`src/rtl/uart_msg_streamer_if.sv`:
```
// uart_msg_streamer_if
//   Bundles the message/control inputs and the serial/status outputs of
//   uart_msg_streamer. Clock and reset stay plain ports on the module.
//   master : drives start, stop_req, message; observes the outputs
//   slave  : the streamer itself
//   start      1-cycle launch pulse (honoured only when idle)
//   stop_req   pulse; finish the current frame, then go idle
//   message    MSG_BYTES words of DATA_BITS, word k at [k*DATA_BITS +: DATA_BITS]
//   tx_out     serial line, idle high
//   busy       high from the cycle after start acceptance until back in idle
//   word_done  1-cycle pulse on the last cycle of each frame
//   msg_done   1-cycle pulse on the last cycle of word MSG_BYTES-1
//   word_index index of the word being sent
interface uart_msg_streamer_if #(
    parameter int DATA_BITS = 8,
    parameter int MSG_BYTES = 134
);
    localparam int IW = (MSG_BYTES > 1) ? $clog2(MSG_BYTES) : 1;

    logic                           start;
    logic                           stop_req;
    logic [MSG_BYTES*DATA_BITS-1:0] message;
    logic                           tx_out;
    logic                           busy;
    logic                           word_done;
    logic                           msg_done;
    logic [IW-1:0]                  word_index;

    modport master (
        output start, stop_req, message,
        input  tx_out, busy, word_done, msg_done, word_index
    );

    modport slave (
        input  start, stop_req, message,
        output tx_out, busy, word_done, msg_done, word_index
    );
endinterface

```
`src/rtl/uart_msg_streamer.sv`:
```
// uart_msg_streamer
//   UART transmitter that serialises a fixed-length multi-byte message:
//   start bit, DATA_BITS data bits LSB first, optional even parity,
//   STOP_BITS stop bits, GAP_BITS idle bit-times. Sends once, or repeats
//   (LOOP=1) until stop_req.
//   Optional feature macro: UART_MSG_STREAMER_PARITY_EN adds one even-parity
//   bit after the data bits.
// Ports
//   clk_in  system clock
//   reset   asynchronous, active-high
//   bus     uart_msg_streamer_if.slave (start/stop_req/message in,
//           tx_out/busy/word_done/msg_done/word_index out)
module uart_msg_streamer #(
    parameter int CLK_DIV_COUNT = 600,
    parameter int DATA_BITS     = 8,
    parameter int STOP_BITS     = 2,
    parameter int MSG_BYTES     = 134,
    parameter int GAP_BITS      = 0,
    parameter int LOOP          = 0
) (
    input logic               clk_in,
    input logic               reset,
    uart_msg_streamer_if.slave bus
);
    localparam int IW      = (MSG_BYTES > 1) ? $clog2(MSG_BYTES) : 1;
    localparam int CW      = $clog2(CLK_DIV_COUNT);
    localparam int BMAX_DS = (DATA_BITS > STOP_BITS) ? DATA_BITS : STOP_BITS;
    localparam int BMAX    = (BMAX_DS > GAP_BITS) ? BMAX_DS : GAP_BITS;
    localparam int BW      = $clog2(BMAX);

    localparam logic [CW-1:0] DIV_LAST  = CW'(CLK_DIV_COUNT - 1);
    localparam logic [IW-1:0] LAST_WORD = IW'(MSG_BYTES - 1);
    localparam logic [BW-1:0] DATA_LAST = BW'(DATA_BITS - 1);
    localparam logic [BW-1:0] STOP_LAST = BW'(STOP_BITS - 1);
    localparam logic [BW-1:0] GAP_LAST  = BW'((GAP_BITS > 0) ? GAP_BITS - 1 : 0);

    typedef enum logic [2:0] {
        S_IDLE,
        S_START,
        S_DATA,
`ifdef UART_MSG_STREAMER_PARITY_EN
        S_PARITY,
`endif
        S_STOP,
        S_GAP
    } state_t;

    state_t                             state_q, state_d;
    logic [CW-1:0]                      cnt_q, cnt_d;
    logic [BW-1:0]                      bit_q, bit_d;
    logic [IW-1:0]                      word_q, word_d;
    logic [MSG_BYTES-1:0][DATA_BITS-1:0] msg_q, msg_d;
    logic                               stop_q, stop_d;

    logic                 tick;
    logic                 frame_end;
    logic [DATA_BITS-1:0] cur_word;
    logic [DATA_BITS-1:0] data_shift;
    logic                 tx;

    if (MSG_BYTES == 1) begin : g_one_word
        assign cur_word = msg_q[0];
    end else begin : g_many_words
        assign cur_word = msg_q[word_q];
    end

    assign data_shift = cur_word >> bit_q;
    assign tick       = (cnt_q == '0);
    // Last cycle of the frame: end of the final stop bit when there is no
    // gap, otherwise end of the final gap bit.
    assign frame_end  = tick && (((state_q == S_STOP) && (bit_q == STOP_LAST) && (GAP_BITS == 0)) ||
                                 ((state_q == S_GAP)  && (bit_q == GAP_LAST)));

    always_ff @(posedge clk_in or posedge reset) begin
        if (reset) begin
            state_q <= S_IDLE;
            cnt_q   <= '0;
            bit_q   <= '0;
            word_q  <= '0;
            msg_q   <= '0;
            stop_q  <= 1'b0;
        end else begin
            state_q <= state_d;
            cnt_q   <= cnt_d;
            bit_q   <= bit_d;
            word_q  <= word_d;
            msg_q   <= msg_d;
            stop_q  <= stop_d;
        end
    end

    always_comb begin
        state_d = state_q;
        cnt_d   = cnt_q;
        bit_d   = bit_q;
        word_d  = word_q;
        msg_d   = msg_q;
        stop_d  = stop_q;

        if (state_q != S_IDLE) begin
            cnt_d = tick ? DIV_LAST : cnt_q - 1'b1;
            if (bus.stop_req) stop_d = 1'b1;
        end

        case (state_q)
            S_IDLE: begin
                if (bus.start) begin
                    state_d = S_START;
                    cnt_d   = DIV_LAST;
                    msg_d   = bus.message;
                    word_d  = '0;
                    stop_d  = 1'b0;
                end
            end
            S_START: begin
                if (tick) begin
                    state_d = S_DATA;
                    bit_d   = '0;
                end
            end
            S_DATA: begin
                if (tick) begin
                    if (bit_q == DATA_LAST) begin
                        bit_d   = '0;
`ifdef UART_MSG_STREAMER_PARITY_EN
                        state_d = S_PARITY;
`else
                        state_d = S_STOP;
`endif
                    end else begin
                        bit_d = bit_q + 1'b1;
                    end
                end
            end
`ifdef UART_MSG_STREAMER_PARITY_EN
            S_PARITY: begin
                if (tick) begin
                    state_d = S_STOP;
                    bit_d   = '0;
                end
            end
`endif
            S_STOP: begin
                if (tick) begin
                    if (bit_q == STOP_LAST) begin
                        bit_d = '0;
                        if (GAP_BITS > 0) state_d = S_GAP;
                    end else begin
                        bit_d = bit_q + 1'b1;
                    end
                end
            end
            S_GAP: begin
                if (tick && (bit_q != GAP_LAST)) bit_d = bit_q + 1'b1;
            end
            default: state_d = S_IDLE;
        endcase

        // Frame boundary overrides the per-state transition. A stop request
        // arriving on this very cycle also counts.
        if (frame_end) begin
            bit_d = '0;
            if (stop_q || bus.stop_req || ((word_q == LAST_WORD) && (LOOP == 0))) begin
                state_d = S_IDLE;
                word_d  = '0;
                stop_d  = 1'b0;
            end else begin
                state_d = S_START;
                word_d  = (word_q == LAST_WORD) ? '0 : word_q + 1'b1;
            end
        end
    end

    always_comb begin
        tx = 1'b1;
        case (state_q)
            S_START:  tx = 1'b0;
            S_DATA:   tx = data_shift[0];
`ifdef UART_MSG_STREAMER_PARITY_EN
            S_PARITY: tx = ^cur_word;
`endif
            default:  tx = 1'b1;
        endcase
    end

    assign bus.tx_out     = tx;
    assign bus.busy       = (state_q != S_IDLE);
    assign bus.word_done  = frame_end;
    assign bus.msg_done   = frame_end && (word_q == LAST_WORD);
    assign bus.word_index = word_q;
endmodule

```
`src/flat_wrapper.sv`:
```
// flat-port wrapper written by rule: the top's interface ports become plain ports
module uart_msg_streamer_flat 
#(
    parameter int CLK_DIV_COUNT = 600,
    parameter int DATA_BITS     = 8,
    parameter int STOP_BITS     = 2,
    parameter int MSG_BYTES     = 134,
    parameter int GAP_BITS      = 0,
    parameter int LOOP          = 0
)
  (clk_in, reset, bus_start, bus_stop_req, bus_message, bus_tx_out, bus_busy, bus_word_done, bus_msg_done, bus_word_index);
  uart_msg_streamer_if #(.DATA_BITS(DATA_BITS), .MSG_BYTES(MSG_BYTES)) bus_i ();
  input logic clk_in;
  input logic reset;
  input wire logic [$bits(bus_i.start)-1:0] bus_start;
  input wire logic [$bits(bus_i.stop_req)-1:0] bus_stop_req;
  input wire logic [$bits(bus_i.message)-1:0] bus_message;
  output wire logic [$bits(bus_i.tx_out)-1:0] bus_tx_out;
  output wire logic [$bits(bus_i.busy)-1:0] bus_busy;
  output wire logic [$bits(bus_i.word_done)-1:0] bus_word_done;
  output wire logic [$bits(bus_i.msg_done)-1:0] bus_msg_done;
  output wire logic [$bits(bus_i.word_index)-1:0] bus_word_index;
  assign bus_i.start = bus_start;
  assign bus_i.stop_req = bus_stop_req;
  assign bus_i.message = bus_message;
  assign bus_tx_out = bus_i.tx_out;
  assign bus_busy = bus_i.busy;
  assign bus_word_done = bus_i.word_done;
  assign bus_msg_done = bus_i.msg_done;
  assign bus_word_index = bus_i.word_index;
  uart_msg_streamer #(.CLK_DIV_COUNT(CLK_DIV_COUNT), .DATA_BITS(DATA_BITS), .STOP_BITS(STOP_BITS), .MSG_BYTES(MSG_BYTES), .GAP_BITS(GAP_BITS), .LOOP(LOOP)) u_core (.clk_in(clk_in), .reset(reset), .bus(bus_i));
endmodule
```
`config.mk`:
```
export PLATFORM = ihp-sg13g2
export DESIGN_NAME = uart_msg_streamer_flat
export DESIGN_NICKNAME = d
export VERILOG_FILES = /design/src/rtl/uart_msg_streamer_if.sv /design/src/rtl/uart_msg_streamer.sv /design/src/flat_wrapper.sv
export SDC_FILE = /design/constraint.sdc
export NUM_CORES = 2
export LEC_CHECK = 0
export BUFFER_PORTS_ARGS = -buffer_cell sg13g2_buf_2
export CAP_MARGIN = 10
export CORE_ASPECT_RATIO = 0.8
export CORE_MARGIN = 20
export CORE_UTILIZATION = 40
export CTS_BUF_LIST = sg13g2_buf_4 sg13g2_buf_8
export DETAILED_ROUTE_END_ITERATION = 7
export SLEW_MARGIN = 15
export SYNTH_ARGS = -nofsm -noshare
export SYNTH_HDL_FRONTEND = slang
export SYNTH_SLANG_ARGS = --single-unit
```
`constraint.sdc`:
```
create_clock -name clk_in -period 24.6 [get_ports clk_in]
set_clock_uncertainty 0.05 [all_clocks]
set_input_delay 2.46 -clock clk_in [delete_from_list [all_inputs] [get_ports clk_in]]
set_output_delay 2.46 -clock clk_in [all_outputs]
set_load 0.005 [all_outputs]
```
`ihp-sg13g2_excerpts/config.mk`:
```
# Some lines of ihp-sg13g2/config.mk
# A value set with ?= is a default, which the design's own settings replace.
export DONT_USE_CELLS += \
sg13g2_lgcp_1 \
sg13g2_sighold \
sg13g2_slgcp_1 \
sg13g2_dfrbp_2
export MIN_ROUTING_LAYER    ?= Metal2
export MAX_ROUTING_LAYER    ?= Metal5
```
`ihp-sg13g2_excerpts/tech.lef`:
```
# Some lines of ihp-sg13g2/lef/sg13g2_tech.lef
LAYER Metal1
  TYPE ROUTING ;
  DIRECTION HORIZONTAL ;
  PITCH 0.42 ;
  WIDTH 0.16 ;
END Metal1
LAYER Metal2
  TYPE ROUTING ;
  DIRECTION VERTICAL ;
  PITCH 0.48 ;
  WIDTH 0.20 ;
END Metal2
LAYER Metal3
  TYPE ROUTING ;
  DIRECTION HORIZONTAL ;
  PITCH 0.42 ;
  WIDTH 0.20 ;
END Metal3
LAYER Metal4
  TYPE ROUTING ;
  DIRECTION VERTICAL ;
  PITCH 0.48 ;
  WIDTH 0.20 ;
END Metal4
LAYER Metal5
  TYPE ROUTING ;
  DIRECTION HORIZONTAL ;
  PITCH 0.42 ;
  WIDTH 0.20 ;
END Metal5
# Some lines of ihp-sg13g2/lef/sg13g2_stdcell.lef
SITE CoreSite
  CLASS CORE ;
  SIZE 0.48 BY 3.78 ;
END CoreSite
```
`ihp-sg13g2_excerpts/setRC.tcl`:
```
# Some lines of ihp-sg13g2/setRC.tcl
# kohm/um and pF/um, for estimates until the routed wires are extracted.
set_layer_rc -layer Metal2 -resistance 2.53519E-03 -capacitance 1.69121E-04
set_layer_rc -layer Metal3 -resistance 1.54329E-03 -capacitance 1.82832E-04
set_layer_rc -layer Metal4 -resistance 6.31424E-04 -capacitance 1.66454E-04
set_layer_rc -layer Metal5 -resistance 6.84051E-04 -capacitance 8.57431E-05
set_wire_rc -signal -resistance 2.07259E-03 -capacitance 1.73072E-04
set_wire_rc -clock -resistance 2.48603E-03 -capacitance 1.44812E-04
```
`ihp-sg13g2_excerpts/cells.lib`:
```
/* An excerpt, not the whole library; the values are those that the flow read. Cells: for some kinds
   of gate, the type with the most total area after synthesis. It also covers part of the worst
   setup path after layout. Delay tables are given for some arcs of that path. Everything else is
   left out. */
/* ihp-sg13g2/lib/sg13g2_stdcell_typ_1p20V_25C.lib */
library (sg13g2_stdcell_typ_1p20V_25C) {
  delay_model : table_lookup;
  capacitive_load_unit (1,pf);
  leakage_power_unit : "1pW";
  time_unit : "1ns";
  voltage_unit : "1V";
  nom_temperature : 25;
  nom_voltage : 1.2;
  operating_conditions (sg13g2_stdcell_typ_1p20V_25C) {
    process : 1;
    temperature : 25;
    voltage : 1.2;
  }
  lu_table_template (TIMING_DELAY_7x7ds1) {
    variable_1 : input_net_transition;
    variable_2 : total_output_net_capacitance;
  }
  cell (sg13g2_buf_1) {
    area : 7.2576;
    pin (X) {
      direction : "output";
      function : "A";
      timing () {
        related_pin : "A";
        timing_sense : positive_unate;
        timing_type : combinational;
        cell_rise (TIMING_DELAY_7x7ds1) {
          index_1 ("0.0186, 0.0966, 0.174, 0.3294, 0.6408, 1.263, 2.5074");
          index_2 ("0.001, 0.0234, 0.039, 0.0648, 0.108, 0.18, 0.3");
          values ( \
            "0.0497009, 0.115315, 0.158891, 0.230819, 0.350969, 0.551218, 0.884669", \
            "0.0829743, 0.149228, 0.192875, 0.26469, 0.385024, 0.585176, 0.91895", \
            "0.103788, 0.170779, 0.214343, 0.286279, 0.406452, 0.606907, 0.940268", \
            "0.132908, 0.202704, 0.246186, 0.317797, 0.437829, 0.63809, 0.971759", \
            "0.172056, 0.249008, 0.292117, 0.363637, 0.483223, 0.683356, 1.01661", \
            "0.224761, 0.315172, 0.358203, 0.429152, 0.5489, 0.747993, 1.08054", \
            "0.295565, 0.406667, 0.45348, 0.525325, 0.64542, 0.845755, 1.1786" \
          );
        }
      }
    }
    pin (A) {
      direction : "input";
      capacitance : 0.00226339;
    }
  }
  cell (sg13g2_dfrbpq_1) {
    area : 48.9888;
    cell_leakage_power : 510.516;
    pin (Q) {
      direction : "output";
      function : "IQ";
    }
    pin (CLK) {
      direction : "input";
      capacitance : 0.00276968;
    }
    pin (D) {
      direction : "input";
      capacitance : 0.00141962;
    }
    pin (RESET_B) {
      direction : "input";
      capacitance : 0.00508666;
    }
    ff (IQ,IQN) {
      clear : "RESET_B'";
      clocked_on : "CLK";
      next_state : "D";
    }
  }
  cell (sg13g2_mux2_1) {
    area : 18.144;
    cell_leakage_power : 246.339;
    pin (X) {
      direction : "output";
      function : "(!S*A0)+(S*A1)";
    }
    pin (A0) {
      direction : "input";
      capacitance : 0.00278055;
    }
    pin (A1) {
      direction : "input";
      capacitance : 0.00288461;
    }
    pin (S) {
      direction : "input";
      capacitance : 0.00505031;
    }
  }
  cell (sg13g2_nand3_1) {
    area : 9.072;
    pin (Y) {
      direction : "output";
      function : "!(A*B*C)";
      timing () {
        related_pin : "B";
        timing_sense : negative_unate;
        timing_type : combinational;
        cell_fall (TIMING_DELAY_7x7ds1) {
          index_1 ("0.0186, 0.0966, 0.174, 0.3294, 0.6408, 1.263, 2.5074");
          index_2 ("0.001, 0.0234, 0.039, 0.0648, 0.108, 0.18, 0.3");
          values ( \
            "0.0533148, 0.188643, 0.281644, 0.435409, 0.692412, 1.12095, 1.83511", \
            "0.0793009, 0.223065, 0.316535, 0.470481, 0.727995, 1.15692, 1.87092", \
            "0.0964369, 0.254611, 0.349713, 0.504202, 0.761771, 1.19054, 1.9057", \
            "0.119542, 0.308527, 0.411013, 0.569884, 0.82877, 1.25777, 1.97299", \
            "0.151558, 0.395689, 0.514605, 0.689952, 0.960926, 1.39386, 2.10871", \
            "0.19783, 0.52577, 0.675432, 0.886294, 1.19177, 1.65365, 2.38264", \
            "0.268195, 0.709684, 0.911292, 1.18024, 1.55747, 2.09096, 2.88425" \
          );
        }
      }
    }
    pin (A) {
      direction : "input";
      capacitance : 0.00287977;
    }
    pin (B) {
      direction : "input";
      capacitance : 0.00300949;
    }
    pin (C) {
      direction : "input";
      capacitance : 0.00297917;
    }
  }
  cell (sg13g2_o21ai_1) {
    area : 9.072;
    cell_leakage_power : 126.64;
    pin (Y) {
      direction : "output";
      function : "!((A1+A2)*B1)";
      timing () {
        related_pin : "A2";
        timing_sense : negative_unate;
        timing_type : combinational;
        cell_rise (TIMING_DELAY_7x7ds1) {
          index_1 ("0.0186, 0.0966, 0.174, 0.3294, 0.6408, 1.263, 2.5074");
          index_2 ("0.001, 0.0234, 0.039, 0.0648, 0.108, 0.18, 0.3");
          values ( \
            "0.0584838, 0.216364, 0.323736, 0.501108, 0.797254, 1.29094, 2.11355", \
            "0.0878974, 0.251992, 0.359716, 0.537206, 0.834034, 1.32767, 2.1505", \
            "0.108542, 0.286795, 0.394957, 0.572486, 0.869307, 1.3633, 2.186", \
            "0.138326, 0.351492, 0.466028, 0.646014, 0.942668, 1.43697, 2.25916", \
            "0.182284, 0.454787, 0.590403, 0.787454, 1.09313, 1.58775, 2.4096", \
            "0.246029, 0.602823, 0.773941, 1.01491, 1.36082, 1.8818, 2.7062", \
            "0.341258, 0.812032, 1.03885, 1.34698, 1.78162, 2.39048, 3.28783" \
          );
        }
      }
    }
    pin (A1) {
      direction : "input";
      capacitance : 0.00337155;
    }
    pin (A2) {
      direction : "input";
      capacitance : 0.0033406;
    }
    pin (B1) {
      direction : "input";
      capacitance : 0.00320963;
    }
  }
}
```
# == Word level (Yosys, flattened, before mapping) ==
# Cells that the tools add are included.
# word_totals
reg_bits,1097
in_bits,1076
output_inout_bits,12
wordCells,212
# op_classes
add_sub_neg,3
magnitude_cmp,1
eq_ne,14
shifts,1
n_mux,33
reduce_logical,21
# op_table
cell,n
$bmux W8 S8,1
$mux W8,6
$mux W10,4
$mux W3,12
$pmux W3 S4,2
$ne A3 B1 Y1 const B,4
$logic_not A10 Y1,1
$reduce_and A5 Y1,2
$sub A10 B1 Y10 const B,1
$lt A8 B9 Y1 const B,1
$add A8 B1 Y8 const B,1
$eq A8 B8 Y1 const B,1
$shr A8 B3 Y1,1
$mux W1,7
$eq A3 B1 Y1 const B,2
$eq A3 B2 Y1 const B,2
$eq A3 B3 Y1 const B,2
$logic_not A3 Y1,2
$ne A3 B2 Y1 const B,2
$reduce_bool A3 Y1,2
$logic_and A1 B1 Y1,5
$reduce_bool A5 Y1,1
$reduce_and A2 Y1,2
$reduce_bool A2 Y1,2
other kinds (5),7

# == Depth between registers and ports, before layout ==
# depth
ltp_word,6
mapped_depth,13
depth_no_buf,9

# == Worst setup path after synthesis ==
# No wires, ideal clock.
# synth_path
path_type,register -> output
start,reg u_core.word_q[0] (netlist: u_core.bus.word_index[0])
end,out bus_tx_out
arrival_ps,1569
setup_slack_ps,20521
path_stages_with_launch,11
n_path_buf,4
path_cell_list,dfrbpq_1 > buf_2 > buf_8 > buf_8 > buf_2 > mux4_1 > mux4_1 > mux4_1 > a21o_1 > a221oi_1 > nor3_1
# synth_between
elab_chain_len,4
# synth_lines
item,line,rtl
start: declaration,uart_msg_streamer.sv:51,"logic [IW-1:0] word_q, word_d;"
start signal: assignment,uart_msg_streamer.sv:86,word_q <= word_d;
$bmux W8 S8,uart_msg_streamer.sv:64,assign cur_word = msg_q[word_q];
$mux W8 (not written as such),uart_msg_streamer.sv:64,
$shr A8 B3 Y1,uart_msg_streamer.sv:67,assign data_shift = cur_word >> bit_q;
$pmux W1 S2,uart_msg_streamer.sv:176,case (state_q)
end: declaration,flat_wrapper.sv:18,output wire logic [$bits(bus_i.tx_out)-1:0] bus_tx_out;
# Every way passes these cells. The select of a mux whose other input is x is not followed.

# == Worst setup path after layout ==
# Same ends and word-level chain as after synthesis.

# == Cells and area after synthesis, for the excerpt's cell types ==
# synth_cells_by_type
lib_cell,n,area_um2
dfrbpq_1,1096,53691.7
mux2_1,1134,20575.3
o21ai_1,149,1351.7
buf_1,88,638.7
nand3_1,44,399.2
other types (28),925,15305.8
total,3436,91962.4

# == Slew, load and delay along the final worst setup path ==
# With extracted wires. A load is pins plus wire; the timer also models wire resistance, so a delay can differ from the table's value at that load.
# layout_path_start
path_type,register -> output
launch_clock_arrival_ns,0.5036
# layout_arcs
lib_cell,arc,edge_in_out,input_wire_delay_ns,input_slew_ns,fanout,load_cap_pF,cell_delay_ns
dfrbpq_1,CLK to Q,rise to rise,0.0000,0.0355,3,0.0132,0.2000
buf_1,A to X,rise to rise,0.0001,0.0623,8,0.0467,0.1990
buf_1,A to X,rise to rise,0.0009,0.1951,6,0.0416,0.2253
buf_1,A to X,rise to rise,0.0011,0.1750,7,0.0699,0.2992
buf_1,A to X,rise to rise,0.0017,0.2883,8,0.0714,0.3260
buf_1,A to X,rise to rise,0.0027,0.2945,8,0.0424,0.2480
buf_1,A to X,rise to rise,0.0010,0.1787,5,0.0517,0.2492
buf_1,A to X,rise to rise,0.0013,0.2157,6,0.0354,0.2128
buf_1,A to X,rise to rise,0.0003,0.1506,6,0.0260,0.1714
buf_1,A to X,rise to rise,0.0001,0.1125,8,0.0335,0.1818
o21ai_1,A1 to Y,rise to fall,0.0003,0.1423,1,0.0089,0.1223
a22oi_1,A2 to Y,fall to rise,0.0001,0.0804,1,0.0045,0.1063
nand3_1,B to Y,rise to fall,0.0000,0.0952,1,0.0066,0.1145
nand4_1,D to Y,fall to rise,0.0001,0.1885,1,0.0334,0.2172
a21oi_1,A2 to Y,rise to fall,0.0013,0.1769,1,0.0059,0.1173
o21ai_1,A2 to Y,fall to rise,0.0001,0.1161,1,0.0062,0.1323
nand4_1,D to Y,rise to fall,0.0001,0.1066,1,0.0065,0.1555
nor3_1,A to Y,fall to rise,0.0001,0.1120,1,0.0442,0.4892
buf_2,A to X,rise to rise,0.0024,0.5694,1,0.0116,0.2094
# layout_path_end
arrival_ns,4.4941
t_required_ns,22.0900
setup_slack_ns,17.5959

==> reports/metrics.yaml <==
n_tap_cell: 0
syn_area_sq_um: 91960
grt_pass1_wl_mm: 368.4
min_from: "u_core.cnt_q[3]"
cts_sinks: 1096
post-synth-top-count-cell: "mux2_1"
portBuffers: 1087
clkTransAtPathRegs_ns: 0.04
postCtsSetupRepairBufs: 0
drt_iter0_drc: 2259
stdcell_count: 4966
cap_violations: 0
hold_violations: 0
avgSynthCellArea_sq_um: 26.77
cts.path.max_buffers: 4
setup_viol: 0
rsz0062_at_grt: "no"
die_area_sq_um: 270100
area_growth_pct: 16.83
gr-total-overflow: 0
fin_setup_tns_ns: 0
drv_fanout: 1
place_inst: 4764
drive_above_1_share: 0.2600
power_density_nw_per_um2: 33.85
syn_nets: 4512
critPathMostFrequentCell: "buf_1"
path_cells: "buf_1, buf_1, buf_1, buf_1, buf_1, buf_1, buf_1, buf_1, buf_1, o21ai_1, a22oi_1, nand3_1, nand4_1, a21oi_1, o21ai_1, nand4_1, nor3_1, buf_2"
crit_slowest_cell: "nor3_1"
p_leak_nw: 8155
finalPower_mw: 3.637
synth_area_leaders: "dfrbpq_1 (58%), mux2_1 (22%), mux4_1 (8.8%)"
rr_startpoint: "u_core.state_q[1]"
startpoint_type: "flip-flop"
viasPerCell: 6.993
tightest_slew_ns: 0.9879
cp_data_arrival_time_ns: 4.49
holdPathStages: 2
slew_viol_final: 0
cp_num_cells: 18
synthFlopType: "dfrbpq_1"
diodes: 0
clk_latency_ns: 0.51
syn-instance-count: 3436
synthTopCellsByCount: "mux2_1 (1134), dfrbpq_1 (1096), mux4_1 (212), o21ai_1 (149), buf_2 (128)"
slowest_delay_ns: 0.49
fmax_mhz: 142.8
ios: 1088
fp-row-count: 112
grt_usage: 0.1263
crit_start: "u_core.bus.word_index[0]"
wl_mm: 274.0
synth_seq_area_share: 0.5838
worstPathMaxFanout: 8
crit_required_ns: 22.09
numCtsBuffers: 187
path_delay_family: "buffers and inverters"
initial_core_util: 0.4055
avgRoutedWirePerCell_um: 55.18
root_buffer: "buf_8"
drc: 0
finalCriticalPeriod_ns: 7.004
endpoint_kind: "output pin"
status: "finished with violations"
synth_area_leader_cell: "dfrbpq_1"
grt_max_degree: 17
cts_resized: 0
n_fill_cell: 12380
worst-setup-path-type: "flip-flop to output pin"
hold_class: "flip-flop to flip-flop"
ctsHoldBuffers: 0
relSlewSlack: 0.6060
num_vias: 34730
first_pass_iters: 5
finalNetCount: 6029
htreeDepth: 5
rr_worst_depth: 14
yosysWarningCount: 1
fp.dieW_um: 576.1
ys_types: 33
ant_nets: 0
hpwl_mm: 229.4
critPathBufInv: 10
antenna_found_initial: 3
ys_ff_latch: 1096
fp.dieH_um: 468.9
grt_pass1_vias: 38250
period_share: 0.2847
gp_congestion: 0.6436
failed_checks: "fanout limit"
synth_top_area_share: 0.5838
cts_tree: "done"
core_area_sq_um: 226800
vdd_drop_max_uv: 640.0
## cell families (layout without fill, tap and decap cells)
family / after synthesis / in the layout / synth area share
and+or+nand+nor: 392 / 392 / 0.03869
buffers and inverters: 301 / 1831 / 0.03240
xor gates and xnor gates: 2 / 2 / 0.0003157
AOI/OAI and AO/OA: 299 / 299 / 0.03318
DFF: 1096 / 1096 / 0.5838
muxes: 1346 / 1346 / 0.3116
## per-layer routing
layer	track usage	vias to the layer above	wire [um]
Metal1	-	16930	-
Metal2	0.2854	17140	135600
Metal3	0.2209	640	131600
Metal4	0.003744	20	6199
Metal5	0.0007410	-	562
## report_power, final
group	switching, mW	internal [mW]	total [mW]
clock network	0.473	0.594	1.07
logic	0.0775	0.0791	0.157
registers	0.0000386	2.41	2.41
total	0.550	3.08	3.64
## flip-flops by register name (all words and copies together), names as in the netlist
register and cells:
u_core.cnt_q 10, u_core.stop_q 1, u_core.bit_q 3, u_core.state_q 2, u_core.msg_q 1072, u_core.bus.word_index 8
## placed cells by master (no fill, tap or decap), types with 2 or more instances in the layout
| master | n |
|---|---|
| mux4_1 | 212 |
| or4_1 | 3 |
| a21o_1 | 11 |
| nand2b_1 | 113 |
| nor2_1 | 54 |
| a21oi_1 | 43 |
| buf_8 | 198 |
| mux2_1 | 1134 |
| or3_1 | 2 |
| nand3_1 | 44 |
| and4_1 | 2 |
| a221oi_1 | 35 |
| dfrbpq_1 | 1096 |
| nor3_1 | 24 |
| and2_1 | 17 |
| nand2_1 | 49 |
| or2_1 | 9 |
| inv_1 | 23 |
| o21ai_1 | 149 |
| nor4_1 | 18 |
| buf_2 | 1087 |
| nand3b_1 | 4 |
| nor4_2 | 3 |
| a22oi_1 | 61 |
| nor2b_1 | 19 |
| buf_1 | 522 |
| and3_1 | 6 |
| nand4_1 | 23 |
## final timing paths
check,to,slack [ns]
max,bus_tx_out,17.60
min,u_core.cnt_q[3],0.25
max reg2reg,u_core.msg_q[751],21.11
min reg2reg,u_core.cnt_q[3],0.25
max in group asynchronous,u_core.msg_q[716],19.96
min in group asynchronous,u_core.msg_q[536],2.22
## cell type report
cell class                      count  area [sq um]  share of cell area
Sequential cell                  1096         53690              0.4997
Clock inverter                      4         23.59           0.0002195
Inverter                           20         108.9            0.001013
Timing Repair Buffer             1609         13650              0.1270
Multi-Input combinational cell   2039         35290              0.3285
Clock buffer                      198          4670             0.04347
## worst register-to-register path, stage by stage (launching register included)
cell and delay (ns):
dfrbpq_1 0.17, buf_1 0.13, nor2_1 0.21, and2_1 0.15, buf_1 0.24, buf_1 0.31
buf_1 0.31, buf_1 0.29, buf_1 0.22, buf_1 0.18, buf_1 0.17, buf_1 0.20
buf_1 0.24, buf_1 0.26, mux2_1 0.21
## per-stage QoR
| stage | cell area [sq um] | util | worst slack, ns | hold slack [ns] |
|---|---|---|---|---|
| floorplan | 91960 | - | 3.539 | 0.2187 |
| global placement | 102700 | 0.4530 | 18.22 | 0.2360 |
| detailed placement | 102700 | 0.4530 | 18.19 | 0.2444 |
| CTS | 107400 | 0.4737 | 17.58 | 0.2510 |
| global route | 107400 | 0.4737 | 17.21 | 0.2727 |
| finish | 107400 | 0.4737 | 17.60 | 0.2490 |
No activity file was read; power rests on OpenSTA's default activity.
